**config.mk**
```make
export PLATFORM = asap7
export DESIGN_NAME = single_rocket_mover_flat
export DESIGN_NICKNAME = d
export VERILOG_FILES = /design/src/rtl/single_rocket_mover_if.sv /design/src/rtl/single_rocket_mover.sv /design/src/flat_wrapper.sv
export SDC_FILE = /design/constraint.sdc
export NUM_CORES = 1
export LEC_CHECK = 0
export ABC_AREA = 1
export BUFFER_PORTS_ARGS = -buffer_cell BUFx2_ASAP7_75t_R
export CAP_MARGIN = 5
export CORE_UTILIZATION = 52
export CORNER = TC
export CTS_CLUSTER_DIAMETER = 20
export DETAILED_ROUTE_END_ITERATION = 7
export PLACE_DENSITY = 0.81
export SETUP_SLACK_MARGIN = 40.0
export SLEW_MARGIN = 20
export SYNTH_ARGS = -nofsm -noshare
export SYNTH_HDL_FRONTEND = slang
export SYNTH_SLANG_ARGS = --single-unit
```
**constraint.sdc**
```tcl
# times in ps, capacitances in fF
create_clock -name clk -period 360 [get_ports clk]
set_input_delay 36 -clock clk [delete_from_list [all_inputs] [get_ports clk]]
set_output_delay 36 -clock clk [all_outputs]
set_load 10 [all_outputs]
```
**src/rtl/single_rocket_mover_if.sv**
```systemverilog
// Bundle between the rockets controller and one rocket slot mover.
// The controller drives launch parameters; the mover reports position and status.
interface single_rocket_mover_if;
  logic               startOfFrame;
  logic               isActive;
  logic signed [10:0] initialSpeed;
  logic signed [10:0] initialX;
  logic signed [10:0] initialY;
  logic signed [10:0] topLeftX;
  logic signed [10:0] topLeftY;
  logic               rocketVisible;
  logic               reachedBorder;

  modport master (
    output startOfFrame, isActive, initialSpeed, initialX, initialY,
    input  topLeftX, topLeftY, rocketVisible, reachedBorder
  );

  modport slave (
    input  startOfFrame, isActive, initialSpeed, initialX, initialY,
    output topLeftX, topLeftY, rocketVisible, reachedBorder
  );
endinterface

```
**src/rtl/single_rocket_mover.sv**
```systemverilog
// Flies one rocket vertically in 1/64-pixel fixed point, one step per frame,
// from launch on the rising edge of isActive until it leaves the playfield.
module single_rocket_mover #(
  parameter int FP_SHIFT      = 6,
  parameter int TOP_BORDER    = 0,
  parameter int BOTTOM_BORDER = 479,
  parameter int ROCKET_HEIGHT = 16
) (
  input logic                  clk,
  input logic                  resetN,
  single_rocket_mover_if.slave bus
);

  localparam logic [1:0] IDLE   = 2'd0;
  localparam logic [1:0] FLYING = 2'd1;
  localparam logic [1:0] EXITED = 2'd2;

  logic [1:0]         state;
  logic               is_active_d;
  logic signed [10:0] x;
  logic signed [10:0] speed;
  logic signed [17:0] y_fp;

  logic               rise;
  logic signed [17:0] next_y_fp;
  logic signed [17:0] new_y;
  logic               out_of_bounds;

  assign rise      = bus.isActive & ~is_active_d;
  // Plain 18-bit wrap-around add; callers keep launch values in range.
  assign next_y_fp = y_fp + {{7{speed[10]}}, speed};
  assign new_y     = next_y_fp >>> FP_SHIFT;
  assign out_of_bounds = (int'(new_y) < TOP_BORDER) ||
                         (int'(new_y) + ROCKET_HEIGHT > BOTTOM_BORDER + 1);

  // NOTE: sequential state uses non-blocking assignments so every register
  // samples the pre-edge values of the others, independent of statement order.
  always_ff @(posedge clk or negedge resetN) begin
    if (!resetN) begin
      state       <= IDLE;
      is_active_d <= 1'b0;
      x           <= '0;
      speed       <= '0;
      y_fp        <= '0;
    end else begin
      is_active_d <= bus.isActive;
      case (state)
        IDLE: begin
          if (rise) begin
            x     <= bus.initialX;
            speed <= bus.initialSpeed;
            y_fp  <= {{7{bus.initialY[10]}}, bus.initialY} <<< FP_SHIFT;
            state <= FLYING;
          end
        end
        FLYING: begin
          // A cleared slot outranks both motion and a simultaneous exit.
          if (!bus.isActive) begin
            state <= IDLE;
          end else if (bus.startOfFrame) begin
            y_fp <= next_y_fp;
            if (out_of_bounds) state <= EXITED;
          end
        end
        EXITED: begin
          if (!bus.isActive) state <= IDLE;
        end
        default: state <= IDLE;
      endcase
    end
  end

  assign bus.topLeftX      = x;
  assign bus.topLeftY      = 11'(y_fp >>> FP_SHIFT);
  assign bus.rocketVisible = (state == FLYING);
  assign bus.reachedBorder = (state == EXITED);

endmodule

```
**src/flat_wrapper.sv**
```systemverilog
// flat-port wrapper written by rule: the top's interface ports become plain ports
module single_rocket_mover_flat 
#(
  parameter int FP_SHIFT      = 6,
  parameter int TOP_BORDER    = 0,
  parameter int BOTTOM_BORDER = 479,
  parameter int ROCKET_HEIGHT = 16
)
  (clk, resetN, bus_startOfFrame, bus_isActive, bus_initialSpeed, bus_initialX, bus_initialY, bus_topLeftX, bus_topLeftY, bus_rocketVisible, bus_reachedBorder);
  single_rocket_mover_if bus_i ();
  input logic clk;
  input logic resetN;
  input wire logic [$bits(bus_i.startOfFrame)-1:0] bus_startOfFrame;
  input wire logic [$bits(bus_i.isActive)-1:0] bus_isActive;
  input wire logic [$bits(bus_i.initialSpeed)-1:0] bus_initialSpeed;
  input wire logic [$bits(bus_i.initialX)-1:0] bus_initialX;
  input wire logic [$bits(bus_i.initialY)-1:0] bus_initialY;
  output wire logic [$bits(bus_i.topLeftX)-1:0] bus_topLeftX;
  output wire logic [$bits(bus_i.topLeftY)-1:0] bus_topLeftY;
  output wire logic [$bits(bus_i.rocketVisible)-1:0] bus_rocketVisible;
  output wire logic [$bits(bus_i.reachedBorder)-1:0] bus_reachedBorder;
  assign bus_i.startOfFrame = bus_startOfFrame;
  assign bus_i.isActive = bus_isActive;
  assign bus_i.initialSpeed = bus_initialSpeed;
  assign bus_i.initialX = bus_initialX;
  assign bus_i.initialY = bus_initialY;
  assign bus_topLeftX = bus_i.topLeftX;
  assign bus_topLeftY = bus_i.topLeftY;
  assign bus_rocketVisible = bus_i.rocketVisible;
  assign bus_reachedBorder = bus_i.reachedBorder;
  single_rocket_mover #(.FP_SHIFT(FP_SHIFT), .TOP_BORDER(TOP_BORDER), .BOTTOM_BORDER(BOTTOM_BORDER), .ROCKET_HEIGHT(ROCKET_HEIGHT)) u_core (.clk(clk), .resetN(resetN), .bus(bus_i));
endmodule
```
After elaboration in Yosys (flattened, before gate mapping)

Index checks and enable logic that the tools add are counted.

Add/sub/neg operators: 2
Reduce and logical (&&, ||, !) cells: 6
Shifts and indexed selects: 0
Multipliers: 0
Magnitude comparators: 2
Equality and inequality tests: 8
Bitwise gates (word level): 2
Muxes and demuxes: 10
Div/mod/pow operators: 0

Operators by type and width:

| cell                                                         | count |
|---|---|
| 2-to-1 mux 18 bit                                            | 3 |
| one-hot mux 18 bit (2 select lines)                          | 1 |
| > comparator 32 x 10 -> 1 bit (second input constant)        | 1 |
| adder 18 bit                                                 | 1 |
| adder 12 x 6 -> 13 bit (second input constant)               | 1 |
| less-than comparator 12 x 1 -> 1 bit (second input constant) | 1 |
| 2-to-1 mux 2 bit                                             | 5 |
| AND reduction 4 bit                                          | 2 |
| != test 2 bit (second input constant)                        | 3 |
| one-hot mux 2 bit (3 select lines)                           | 1 |
| != test 3 x 2 -> 1 bit (second input constant)               | 1 |
| != test 3 bit (second input constant)                        | 1 |
| == test 2 x 1 -> 1 bit (second input constant)               | 1 |
| == test 2 bit (second input constant)                        | 1 |
| logical NOT 2 bit                                            | 1 |
| != test 2 x 1 -> 1 bit (second input constant)               | 1 |
| AND reduction 2 bit                                          | 1 |
| nonzero test 2 bit                                           | 1 |
| bitwise AND 1 bit                                            | 1 |
| logical OR 1 bit                                             | 1 |
| NOT 1 bit                                                    | 1 |

Memories: 0
Output and inout port bits: 24
Bits in writable memories: 0
Input port bits: 37
Register bits: 43
Bits in latches: 0
Memory bits (read-only): 0
Word-level logic and storage cells: 35

Longest topological paths before layout

Gate-level depths: netlist (run 1).

Depth in word-level cells: 8
Gate-level depth with buffers: 14
Depth with buffers taken out: 14

Worst setup path after synthesis (run 1)

OpenSTA, ideal clock, no wires.

Path type: register to register
From: register u_core.speed[0]
To: register u_core.state[1]
Required time: 333.7 ps
Library setup time: 26.3 ps
Buffers on the path: 0
Period minus slack after synthesis: 356.9 ps
Arrival: 330.6 ps
Stages on the path, launching flop included: 15
Path slack: 3.1 ps
Cell sequence: DFFASRHQNx1 > NOR2x2 > FAx1 > INVx1 > NAND2x1 > AOI21x1 > AOI21x1 > NOR2x1 > NOR2x1 > XOR2x2 > INVx1 > AOI21x1 > NOR2x1 > OAI21x1 > AOI21x1

Cells in the longest elaborated chain, start to end: 6
Elaborated cells between the ends (all ways): 7
Those cells by class: add/sub: 2; order compare: 2; eq/ne: 1; reduce/logical: 2

RTL lines:

| item                                      | RTL line                  | RTL |
|---|---|---|
| start: declaration                        | single_rocket_mover.sv:21 | `logic signed [10:0] speed;` |
| start signal: assignment                  | single_rocket_mover.sv:51 | `speed <= bus.initialSpeed;` |
| adder 18 bit *                            | single_rocket_mover.sv:31 | `assign next_y_fp = y_fp + {{7{speed[10]}}, speed};` |
| adder 12 x 6 -> 13 bit                    | single_rocket_mover.sv:34 | `(int'(new_y) + ROCKET_HEIGHT > BOTTOM_BORDER + 1);` |
| > comparator 32 x 10 -> 1 bit             | single_rocket_mover.sv:34 |  |
| logical OR 1 bit *                        | single_rocket_mover.sv:33 | `assign out_of_bounds = (int'(new_y) < TOP_BORDER) \|\|` |
| != test 3 x 2 -> 1 bit (no source line) * | n/a                       |  |
| AND reduction 4 bit (no source line) *    | n/a                       |  |
| end signal: assignment                    | single_rocket_mover.sv:40 | `state <= IDLE;` |
| end signal: assignment                    | single_rocket_mover.sv:53 | `state <= FLYING;` |
| end signal: assignment                    | single_rocket_mover.sv:59 | `state <= IDLE;` |
| end: declaration                          | single_rocket_mover.sv:18 | `logic [1:0] state;` |

Mark *: on every way between the ends. The rest lies on a longest branch, timed or not.
A chain may end at the register's enable or synchronous reset.

Worst setup path after layout (run 1)

Same ends and word-level chain as after synthesis.

==> results of run 1 <==
## cell usage in the layout, fill, tap and decap left out, types with 2 or more instances in the layout
| master | instances |
|---|---|
| BUFx2 | 89 |
| INVx1 | 58 |
| NOR2x1 | 53 |
| DFFASRHQNx1 | 43 |
| TIEHIx1 | 43 |
| AO21x1 | 34 |
| BUFx3 | 29 |
| NAND2x1 | 26 |
| AOI21x1 | 25 |
| XOR2x2 | 24 |
| OA21x2 | 17 |
| OAI21x1 | 16 |
| AND2x2 | 15 |
| XNOR2x2 | 11 |
| AO22x1 | 8 |
| NAND3x1 | 6 |
| INVx2 | 5 |
| NOR2x2 | 4 |
| OR3x1 | 4 |
| AND3x1 | 3 |
| AO32x1 | 3 |
| MAJx2 | 2 |
| INVx3 | 2 |
| AOI22x1 | 2 |
## per-layer routing
metal / track usage [%] / vias to the layer above / wire length, microns / share of wire (%)
M3: 19.03 / 180 / 511 / 52
M6: 0 / 0 / 0 / 0
M5: 1.846 / 0 / 27 / 2.8
M4: 2.485 / 32 / 81 / 8.3
M2: 18.92 / 2009 / 354 / 36
M1: - / 1462 / - / -
M7: 0 / - / 0 / 0
## cell families (layout without fill, tap and decap cells)
kind of cell / after synthesis / in the layout
and+or+nand+nor: 115 / 115
AOI/OAI and AO/OA: 107 / 107
buffers and inverters: 86 / 185
DFF: 43 / 43
xor gates and xnor gates: 35 / 35
adders and majority gates: 3 / 3
other: 1 / 43
## where the power goes
group | switching (uW) | internal [uW] | total [uW]
Sequential | 65.5 | 223 | 288
Combinational | 655 | 484 | 1140
Clock | 47.1 | 16.9 | 64.0
## registers in the layout, indices dropped and copies added, names as in the netlist
name,cells
u_core.is_active_d,1
u_core.state,2
u_core.speed,11
u_core.y_fp,18
u_core.bus.topLeftX,11
## worst min-delay path: stages
cell	delay, ps
BUFx2	16
AOI21x1	15
AOI22x1	12
## stage by stage
step | hold slack, ps | worst slack [ps]
after detailed placement | 48.25 | -4.959
after floorplan | 14.84 | 5.579
after CTS | 1.650 | 3.887
after global placement | 48.17 | 4.971
after global routing | 0.9883 | -3.879
final | 2.787 | 7.890
## timing repair
| action | 4_1_cts | 5_1_grt |
|---|---|---|
| setup buffers | 7 | 15 |
| cloned | 0 | 0 |
| hold buffers | 24 | 0 |
| pin swaps | 15 | 20 |
| endpoints found under the setup margin | 8 | 16 |
| gates resized for setup | 1 | 4 |
| hold endpoints to repair | 23 | 0 |
## area by class of cell
| class | count | area share (%) |
|---|---|---|
| Clock inverter | 2 | 0.2633 |
| Timing Repair Buffer | 114 | 14.46 |
| Clock buffer | 5 | 0.5984 |
| Inverter | 64 | 4.763 |
| Tie cell | 43 | 3.088 |
| Tap cell | 70 | 3.351 |
| Sequential cell | 43 | 26.76 |
| Multi-Input combinational cell | 260 | 46.72 |
## worst paths after layout
kind | to | slack (ps) | cells after the start
min in group asynchronous | u_core.bus.topLeftX[1]$_DFFE_PN0P_ | 11 | 1
hold / removal | u_core.y_fp[16]$_DFFE_PN0P_ | 3 | 3
setup reg to reg | u_core.state[1]$_DFFE_PN0P_ | 8 | 14
max in group asynchronous | u_core.state[0]$_DFFE_PN0P_ | 310 | 1
hold reg to reg | u_core.y_fp[17]$_DFFE_PN0P_ | 61 | 1
setup / recovery | u_core.state[1]$_DFFE_PN0P_ | 8 | 14
==> results.md, run 1 <==
- Sequential Area: 16.30 sq um
- Top Ports: 61
- DR pass1 iterations: 3
- Worst skew pair latency: 56 ps
- Adder-Cell Fraction of Synth Area: less than 1%
- Detailed-route DRC error count: 0
- Count of cell types in the netlist: 31
- Starting Density: 53.83%
- Crit path from: u_core.speed[0]$_DFFE_PN0P_
- Vias in the first global route: ~3.6k
- Core area: approximately 90 sq um
- Worst-margin pin slew: 188.6 ps
- Hold Startpoint: bus_initialY[10]
- Main synth FF type: DFFASRHQNx1
- Die height: approximately 12 microns
- Setup_tns: 0 ps
- DRT Wirelength: 974 microns
- Most used cell, CP: AOI21x1
- CTS Buf Count: 5
- Layout fillers: 494
- Top cell type's share of synthesized area: 32.97%
- Final setup fails: 0
- Chip width: 11.75 microns
- Commonest cells post-synth: INVx1, NOR2x1, DFFASRHQNx1
- YS warnings: 1
- Crit-path max cell delay: 74 ps
- Ant diodes: 0
- Area Growth Syn to Fin: 23.21%
- RR Startpoint: u_core.speed[0]$_DFFE_PN0P_
- Synth async-reset ratio: 100.0%
- Inst Count DP: 548
- Peak VDD IR: 8.579 mV
- Main combinational cell family by area after synthesis: compound AO/OA/AOI/OAI gates
- Status: completed
- Slew headroom: 41.07%
- Std cell rows: 35
- Post-route ant nets: 0
- Via-to-Cell Ratio: between 6 and 7
- Area of the multi-input gates: 28.46 sq um
- Remaining Overflow, GRT: 0
- Share of the core filled with cells: 66.32%
- Pleak: around 0.042 uW
- Post-Syn Instances: 390
- Area leader, netlist: DFFASRHQNx1
- Total number of vias: ~3.7k
- Max Cap Viol: 0
- Pwr/cell area: ~24000 mW/mm^2
- Max-slew violations: 0
- Clock buffer depth: 2
- CP Data Arrival Time: 390 ps
- Post-DP HPWL: 738.7 microns
- CP Data Required Time: roughly 400 ps
- Number of port buffers: 60
- CP Launch Type: register
- First-pass GRT wire length: around 1600 microns
- H-Tree Depth: 2
- Post-layout min period: about 350 ps
- Detailed-route wire length per cell: 1.621 microns
- Final Wtd Congestion: 0.5680
- Crit-path max FO: 3
- Final Hold Vio Count: 0
- Post-place instance area: 56.57 sq um
- Final Net Count: 569
- Post-synthesis cell area: 49.44 sq um
- Top-count cell post-synth: INVx1
- Hold Crit Class: in2reg
- Yosys reg bits: between 40 and 50
- Initial DRC count: 62
- Synth top area cells: DFFASRHQNx1, NOR2x1, XOR2x2
- Final non-filler cell total: 601
- Worst path cell trace: NOR2x2 -> FAx1 -> INVx1 -> NAND2x1 -> AOI21x1 -> AOI21x1 -> NOR2x1 -> NOR2x1 -> XOR2x2 -> INVx2 -> AOI21x1 -> NOR2x1 -> OAI21x1 -> AOI21x1
- Clock sinks: 43
- Layout cell share with drive strength beyond 1: about two fifths
- CTS tree: done
- RSZ-0062 raised after global routing: true
- Area share of and/or/nand/nor cells after synthesis: 21.88%
- WS Path Type: reg2reg
- Fmax: 2840 MHz
- Final setup skew: between 6 and 7 ps
- Crit-path leading delay family: simple AND/OR/NAND/NOR gates
- CTS clk-pin slew, worst paths: 42 ps
- Worst path slowest cell: DFFASRHQNx1
- GRT Total Usage: 8.719%
- Xor and xnor area share after synthesis: 11.35%
- Setup crit end kind: register
- Sequential cell area fraction in the yosys report: roughly 33%
- Total power: 1491 uW
- Compound-Gate Fraction of Synth Area: 23.27%
- Final Cell Area: 60.92 sq um
- Final Cycle Share: between 90% and 100%
- Die area: between 100 and 150 sq um
- Largest net degree at the start of global routing: between 40 and 50
- Syn Area/Cell: 0.1268 sq um
- Buffers & Inverters on Critical Path: 2
- Root Buffer: BUFx2
Power figures use the tool's default switching activity.
==> run 2: changes to the inputs <==
SETUP_SLACK_MARGIN = 15.0   (was 40.0)
==> results.md, run 2 (synthesis gave the netlist of run 1 again) <==
- Via-to-Cell Ratio: 6.071 (-0.93%)
- Post-layout min period: 346.7 ps (-5.441 ps)
- RSZ-0062 raised after global routing: true
- First-pass GRT wire length: 1533 microns (-3.7%)
- Number of port buffers: 60 (unchanged)
- Fin Hold WS: 7.368 ps (+4.581 ps)
- Crit-path leading delay family: simple AND/OR/NAND/NOR gates
- Inst Count DP: 548 (unchanged)
- Hold Crit Class: in2reg
- Layout cell share with drive strength beyond 1: 37.28% (-0.94 points)
- Die area: 138.1 sq um (unchanged)
- Status: completed
- Sequential power share: 19.6% (+0.3 points)
- CP Data Required Time: 399 ps (+2 ps)
- Buffers & Inverters on Critical Path: 1 (-1)
- Area Growth Syn to Fin: 21.85%
- Detailed-route wire length per cell: 1.595 microns (-1.6%)
- Worst Slack Setup Final: 13.33 ps (+5.441 ps)
- Peak VDD IR: 8.749 mV (+2.0%)
- Final Net Count: 560 (-1.6%)
- Clock share of power: 5.3% (+1.0 points)
- Post-route ant nets: 0 (unchanged)
- CP Data Arrival Time: 386 ps (-4 ps)
- M2 wire length: 343 microns (-3.1%)
- Worst-margin pin slew: 187.2 ps (-1.403 ps)
- Initial DRC count: 71 (+15%)
- Setup crit end kind: register
- Fmax: 2885 MHz (+1.6%)
- Final Wtd Congestion: 0.5667 (-0.23%)
- Die height: 11.75 microns (unchanged)
- Combinational power share: 75.2% (-1.2 points)
- Clock sinks: 43 (unchanged)
- Final setup skew: 6.571 ps (+0.2921 ps)
- CP Launch Type: register
- Chip width: 11.75 microns (unchanged)
- Worst path cell trace: NOR2x2 -> FAx1 -> BUFx3 -> NOR2x1 -> OAI21x1 -> OAI21x1 -> AND2x2 -> AOI21x1 -> XNOR2x2 -> NOR2x1 -> NAND2x1 -> OAI21x1 -> AOI21x1
- CTS clk-pin slew, worst paths: 43 ps (about the same)
- Pleak: 0.04126 uW (-2.7%)
- Routed length on M4: 81 microns (unchanged)
- Commonest non-fill, non-tap cell in the layout: BUFx2
- DP Worst Slack: -8.371 ps (-3.412 ps)
- Top sig layer: M5
- Post-DP HPWL: 723.5 microns (-2.1%)
- Post-place instance area: 56.57 sq um (unchanged)
- Most used cell, CP: OAI21x1
- Final Cell Area: 60.24 sq um (-1.1%)
- Remaining Overflow, GRT: 0 (unchanged)
- Vias in the first global route: 3546 (-1.1%)
- Core area: 91.85 sq um (unchanged)
- Slew headroom: 41.50% (+0.44 points)
- Final Cycle Share: 96.30% (-1.5 points)
- Reg with most FFs: u_core.y_fp
- Final non-filler cell total: 593 (-1.3%)
- Net Sw Frac: 51.69% (+0.21 points)
- DRT Wirelength: 946 microns (-2.9%)
- Starting Density: 53.83% (unchanged)
- WS Path Type: reg2reg
- Worst skew pair latency: 58 ps (+2 ps)
- Max-slew violations: 0 (unchanged)
- Worst path slowest cell: DFFASRHQNx1
- GRT Total Usage: 8.523% (-0.20 points)
- Largest net degree at the start of global routing: 46 (unchanged)
- Top Ports: 61 (unchanged)
- Clock buffer depth: 2 (unchanged)
- Pwr/cell area: 24440 mW/mm^2 (-0.12%)
- CTS tree: done
- Crit-path max FO: 3 (unchanged)
- Int Power: 711.2 uW (-1.7%)
- Final Hold Vio Count: 0 (unchanged)
- Std cell rows: 35 (unchanged)
- Max Cap Viol: 0 (unchanged)
- M3 wire len: 494 microns (-3.3%)
- CTS Buf Count: 5 (unchanged)
- DR pass1 iterations: 4 (+1)
- Most frequent cells in the layout: BUFx2, INVx1, NOR2x1, DFFASRHQNx1, TIEHIx1
- Crit-path max cell delay: 75 ps (about the same)
- Largest register FFs: 18 (unchanged)
- Detailed-route DRC error count: 0 (unchanged)
- H-Tree Depth: 2 (unchanged)
- Root Buffer: BUFx2
- Ant diodes: 0 (unchanged)
- Layout fillers: 512 (+3.6%)
- Sw power: 761.1 uW (-0.81%)
- Final setup fails: 0 (unchanged)
- Total number of vias: 3600 (-2.3%)
## run 2: metrics by stage
| step | util [%] | power [uW] | setup TNS, ps |
|---|---|---|---|
| 4_1_cts | 64.75 | 1447 | 0 |
| 2_1_floorplan | - | 1253 | 0 |
| 6_report | 65.59 | 1472 | 0 |
| 3_5_place_dp | 61.59 | 1359 | -8.371 |
| 3_3_place_gp | 61.59 | 1348 | 0 |
| 5_1_grt | 65.59 | 1524 | 0 |
## run 2: per-layer routing
layer  vias up  GRT usage (%)
M7           -              0
M6           0              0
M5           0          1.876
M4          32          2.806
M3         179          18.90
M2        1944          17.73
M1        1445              -
## run 2: layout make-up
cell class / instances / area, sq um / area share (%)
flip-flops and latches: 43 / 16.30 / 27.06
clock inverters: 2 / 0.1895 / 0.3146
clock buffers: 6 / 0.5395 / 0.8954
tie cells: 43 / 1.881 / 3.122
well taps: 70 / 2.041 / 3.388
multi-input cells: 260 / 28.46 / 47.24
repair buffers: 105 / 7.932 / 13.17
inverters: 64 / 2.901 / 4.816
## run 2: final timing paths
| path | startpoint | end | slack, ps | depth (start not counted) |
|---|---|---|---|---|
| worst max-delay path | u_core.speed[0]$_DFFE_PN0P_ | u_core.state[1]$_DFFE_PN0P_ | 13 | 13 |
| min in group asynchronous | resetN | u_core.bus.topLeftX[10]$_DFFE_PN0P_ | 8 | 1 |
| max in group asynchronous | resetN | u_core.y_fp[12]$_DFFE_PN0P_ | 313 | 1 |
| worst min-delay path | bus_initialSpeed[4] | u_core.speed[4]$_DFFE_PN0P_ | 7 | 3 |
| worst min register to register | u_core.y_fp[17]$_DFFE_PN0P_ | u_core.y_fp[17]$_DFFE_PN0P_ | 62 | 1 |
| worst max register to register | u_core.speed[0]$_DFFE_PN0P_ | u_core.state[1]$_DFFE_PN0P_ | 13 | 13 |
## run 2: what timing repair did
item | CTS | global route
endpoints found under the hold margin | 25 | 2
pin swaps | 1 | 14
setup endpoints to repair | 3 | 2
resized for setup | 0 | 3
gates cloned | 0 | 0
hold buffers | 25 | 1
setup buffers | 4 | 7
## run 2: worst register-to-register path, stage by stage (launching register included)
cell and delay [ps]:
DFFASRHQNx1 75, NOR2x2 21, FAx1 32, BUFx3 28
NOR2x1 12, OAI21x1 19, OAI21x1 19, AND2x2 27
AOI21x1 17, XNOR2x2 28, NOR2x1 13, NAND2x1 15
OAI21x1 12, AOI21x1 13
## run 2: power by group through the flow
stage | registers, uW | clock network, uW | logic [uW]
3_3_place_gp | 294 | 0 | 1050
6_report | 289 | 77.3 | 1110
5_1_grt | 294 | 82.4 | 1150
2_1_floorplan | 290 | 0 | 962
4_1_cts | 291 | 78.1 | 1080
3_5_place_dp | 296 | 0 | 1060
==> run 3: changes to the inputs <==
GPL_ROUTABILITY_DRIVEN = 0   (was unset)
SETUP_SLACK_MARGIN = 20.0   (was 15.0)
==> results.md, run 3 (synthesis gave the netlist of run 1 again) <==
- Status: completed
- Chip width: 11.75 microns (unchanged)
- Die height: 11.75 microns (unchanged)
- Worst-margin pin slew: 189.8 ps (+2.615 ps)
- RR Startpoint: u_core.speed[0]$_DFFE_PN0P_
- Slew headroom: 40.69% (-0.82 points)
- Peak VDD IR: 8.504 mV (-2.8%)
- Routed length on M4: 83 microns (+2.5%)
- RSZ-0062 raised after global routing: true
- Int Power: 704.0 uW (-1.0%)
- Reg2Reg Capture Point: u_core.state[1]$_DFFE_PN0P_
- Top sig layer: M5
- Post-route ant nets: 0 (unchanged)
- Vias in the first global route: 3564 (+0.51%)
- R2r setup slk: 8 ps (-6 ps)
- Largest net degree at the start of global routing: 46 (unchanged)
- Final setup skew: 6.107 ps (-0.4637 ps)
- Total number of vias: 3712 (+3.1%)
- Remaining Overflow, GRT: 0 (unchanged)
- Number of port buffers: 60 (unchanged)
- DRT Wirelength: 964 microns (+1.9%)
- H-Tree Depth: 2 (unchanged)
- Crit-path max FO: 3 (unchanged)
- Worst path cell trace: NOR2x2 -> FAx1 -> INVx1 -> NAND2x1 -> AOI21x1 -> AOI21x1 -> NOR2x1 -> NOR2x1 -> XOR2x2 -> INVx2 -> AOI21x1 -> NOR2x1 -> OAI21x1 -> AOI21x1
- Most used cell, CP: AOI21x1
- Pleak: 0.04098 uW (-0.69%)
- Commonest non-fill, non-tap cell in the layout: BUFx2
- Clock share of power: 4.4% (-0.9 points)
- Die area: 138.1 sq um (unchanged)
- Clock buffer depth: 2 (unchanged)
- Std cell rows: 35 (unchanged)
- Ant diodes: 0 (unchanged)
- Core area: 91.85 sq um (unchanged)
- Min-Delay Endpoint: u_core.y_fp[16]$_DFFE_PN0P_
- M2 wire length: 350 microns (+2.0%)
- WS Path Type: reg2reg
- Largest register FFs: 18 (unchanged)
- Detailed-route wire length per cell: 1.628 microns (+2.1%)
- Hold Startpoint: bus_initialY[10]
- Fmax: 2838 MHz (-1.6%)
- Hold Crit Depth: 3 (unchanged)
- First-pass GRT wire length: 1584 microns (+3.3%)
- Post-layout min period: 352.4 ps (+5.747 ps)
- Clock sinks: 43 (unchanged)
- CP Data Required Time: 396 ps (-4 ps)
- GRT Total Usage: 8.673% (+0.15 points)
- Setup_tns: 0 ps (unchanged)
- CP Data Arrival Time: 388 ps (+2 ps)
- Hold Crit Class: in2reg
- CTS tree: done
- CTS Buf Count: 5 (unchanged)
- Most frequent cells in the layout: BUFx2, INVx1, NOR2x1, DFFASRHQNx1, TIEHIx1
- Final setup fails: 0 (unchanged)
- Share of the core filled with cells: 65.33% (-0.25 points)
- Worst skew pair latency: 55 ps (-2 ps)
- Final Cycle Share: 97.89% (+1.6 points)
- Crit-path leading delay family: simple AND/OR/NAND/NOR gates
- Worst Slack Setup Final: 7.584 ps (-5.747 ps)
- Setup crit end kind: register
- Sequential power share: 19.7% (about the same)
- Starting Density: 53.83% (unchanged)
- Fin Hold WS: 3.298 ps (-4.071 ps)
- Root Buffer: BUFx2
- Max Cap Viol: 0 (unchanged)
- Reg with most FFs: u_core.y_fp
- DR pass1 iterations: 2 (-2)
- Top Ports: 61 (unchanged)
- DP Worst Slack: -4.959 ps (+3.412 ps)
- M3 wire len: 504 microns (+2.0%)
- CP Launch Type: register
- Area Growth Syn to Fin: 21.38%
- Max-slew violations: 0 (unchanged)
- Worst path slowest cell: DFFASRHQNx1
- Net Sw Frac: 51.90% (+0.20 points)
- Initial DRC count: 76 (+7.0%)
- Final Hold Vio Count: 0 (unchanged)
- Detailed-route DRC error count: 0 (unchanged)
- Post-DP HPWL: 738.7 microns (+2.1%)
- Via-to-Cell Ratio: 6.270 (+3.3%)
- Buffers & Inverters on Critical Path: 2 (+1)
- Crit-path max cell delay: 74 ps (about the same)
- Final Net Count: 560 (unchanged)
- Total power: 1464 uW (-0.59%)
- Combinational power share: 75.9% (+0.7 points)
- CTS clk-pin slew, worst paths: 42 ps (about the same)
- Layout cell share with drive strength beyond 1: 36.97% (-0.31 points)
- Pwr/cell area: 24390 mW/mm^2 (-0.20%)
- Sw power: 759.6 uW (-0.19%)
- R2R depth: 14 (+1)
run 3: cell count changes in the layout (fill, tap and decap cells not counted):
cell / delta
BUFx2: -2
BUFx3: +2
BUFx8: -1
INVx3: +1
INVx5: -1
NAND2x1: +1
NAND2x2: -1
run 3: power by group through the flow:
stage | Combinational, uW | Clock [uW] | Sequential (uW)
final | 1110 | 63.9 | 289
after global routing | 1150 | 68.6 | 294
after CTS | 1090 | 65.5 | 291
after detailed placement | 1060 | 0 | 297
after global placement | 1050 | 0 | 294
after floorplan | 962 | 0 | 290
run 3: how the worst max path moves through the flow:
stage                           startpoint  slack, ps  cells after the start                           to
2_1_floorplan  u_core.speed[0]$_DFFE_PN0P_          6                     14  u_core.state[1]$_DFFE_PN0P_
3_3_place_gp    u_core.y_fp[0]$_DFFE_PN0P_          5                     14  u_core.state[1]$_DFFE_PN0P_
3_5_place_dp    u_core.y_fp[0]$_DFFE_PN0P_         -5                     14  u_core.state[1]$_DFFE_PN0P_
4_1_cts         u_core.y_fp[0]$_DFFE_PN0P_          4                     14  u_core.state[1]$_DFFE_PN0P_
5_1_grt         u_core.y_fp[0]$_DFFE_PN0P_         -6                     14  u_core.state[1]$_DFFE_PN0P_
6_report       u_core.speed[0]$_DFFE_PN0P_          8                     14  u_core.state[1]$_DFFE_PN0P_
run 3: final cells by class:
cell class              instances  area, sq um
clock buffers                   5       0.3645
clock inverters                 2       0.1604
fillers                       499        31.84
inverters                      64        2.901
multi-input cells             260        28.40
flip-flops and latches         43        16.30
well taps                      70        2.041
tie cells                      43        1.881
repair buffers                105        7.961
run 3: per-stage QoR:
step,cells,instance area (sq um)
CTS,585,59.38
detailed placement,548,56.57
global route,592,60.01
finish,592,60.01
floorplan,432,51.28
global placement,548,56.57
run 3: metal layers:
metal  track usage (%)  vias up
M5               1.846        0
M3               18.85      185
M1                   -     1444
M2               18.89     2055
M7                   0        -
M4               2.485       28
M6                   0        0
run 3: what timing repair did:
action	4_1_cts	5_1_grt
gates resized for setup	1	1
hold buffers	24	0
endpoints found under the hold margin	23	0
pin swaps	12	5
setup endpoints to repair	3	4
setup buffers	6	7
run 3: worst min-delay path, delay by kind of cell:
kind	cells	cell delay, ps
AO/OA/AOI/OAI	2	27
buffers and inverters	1	16
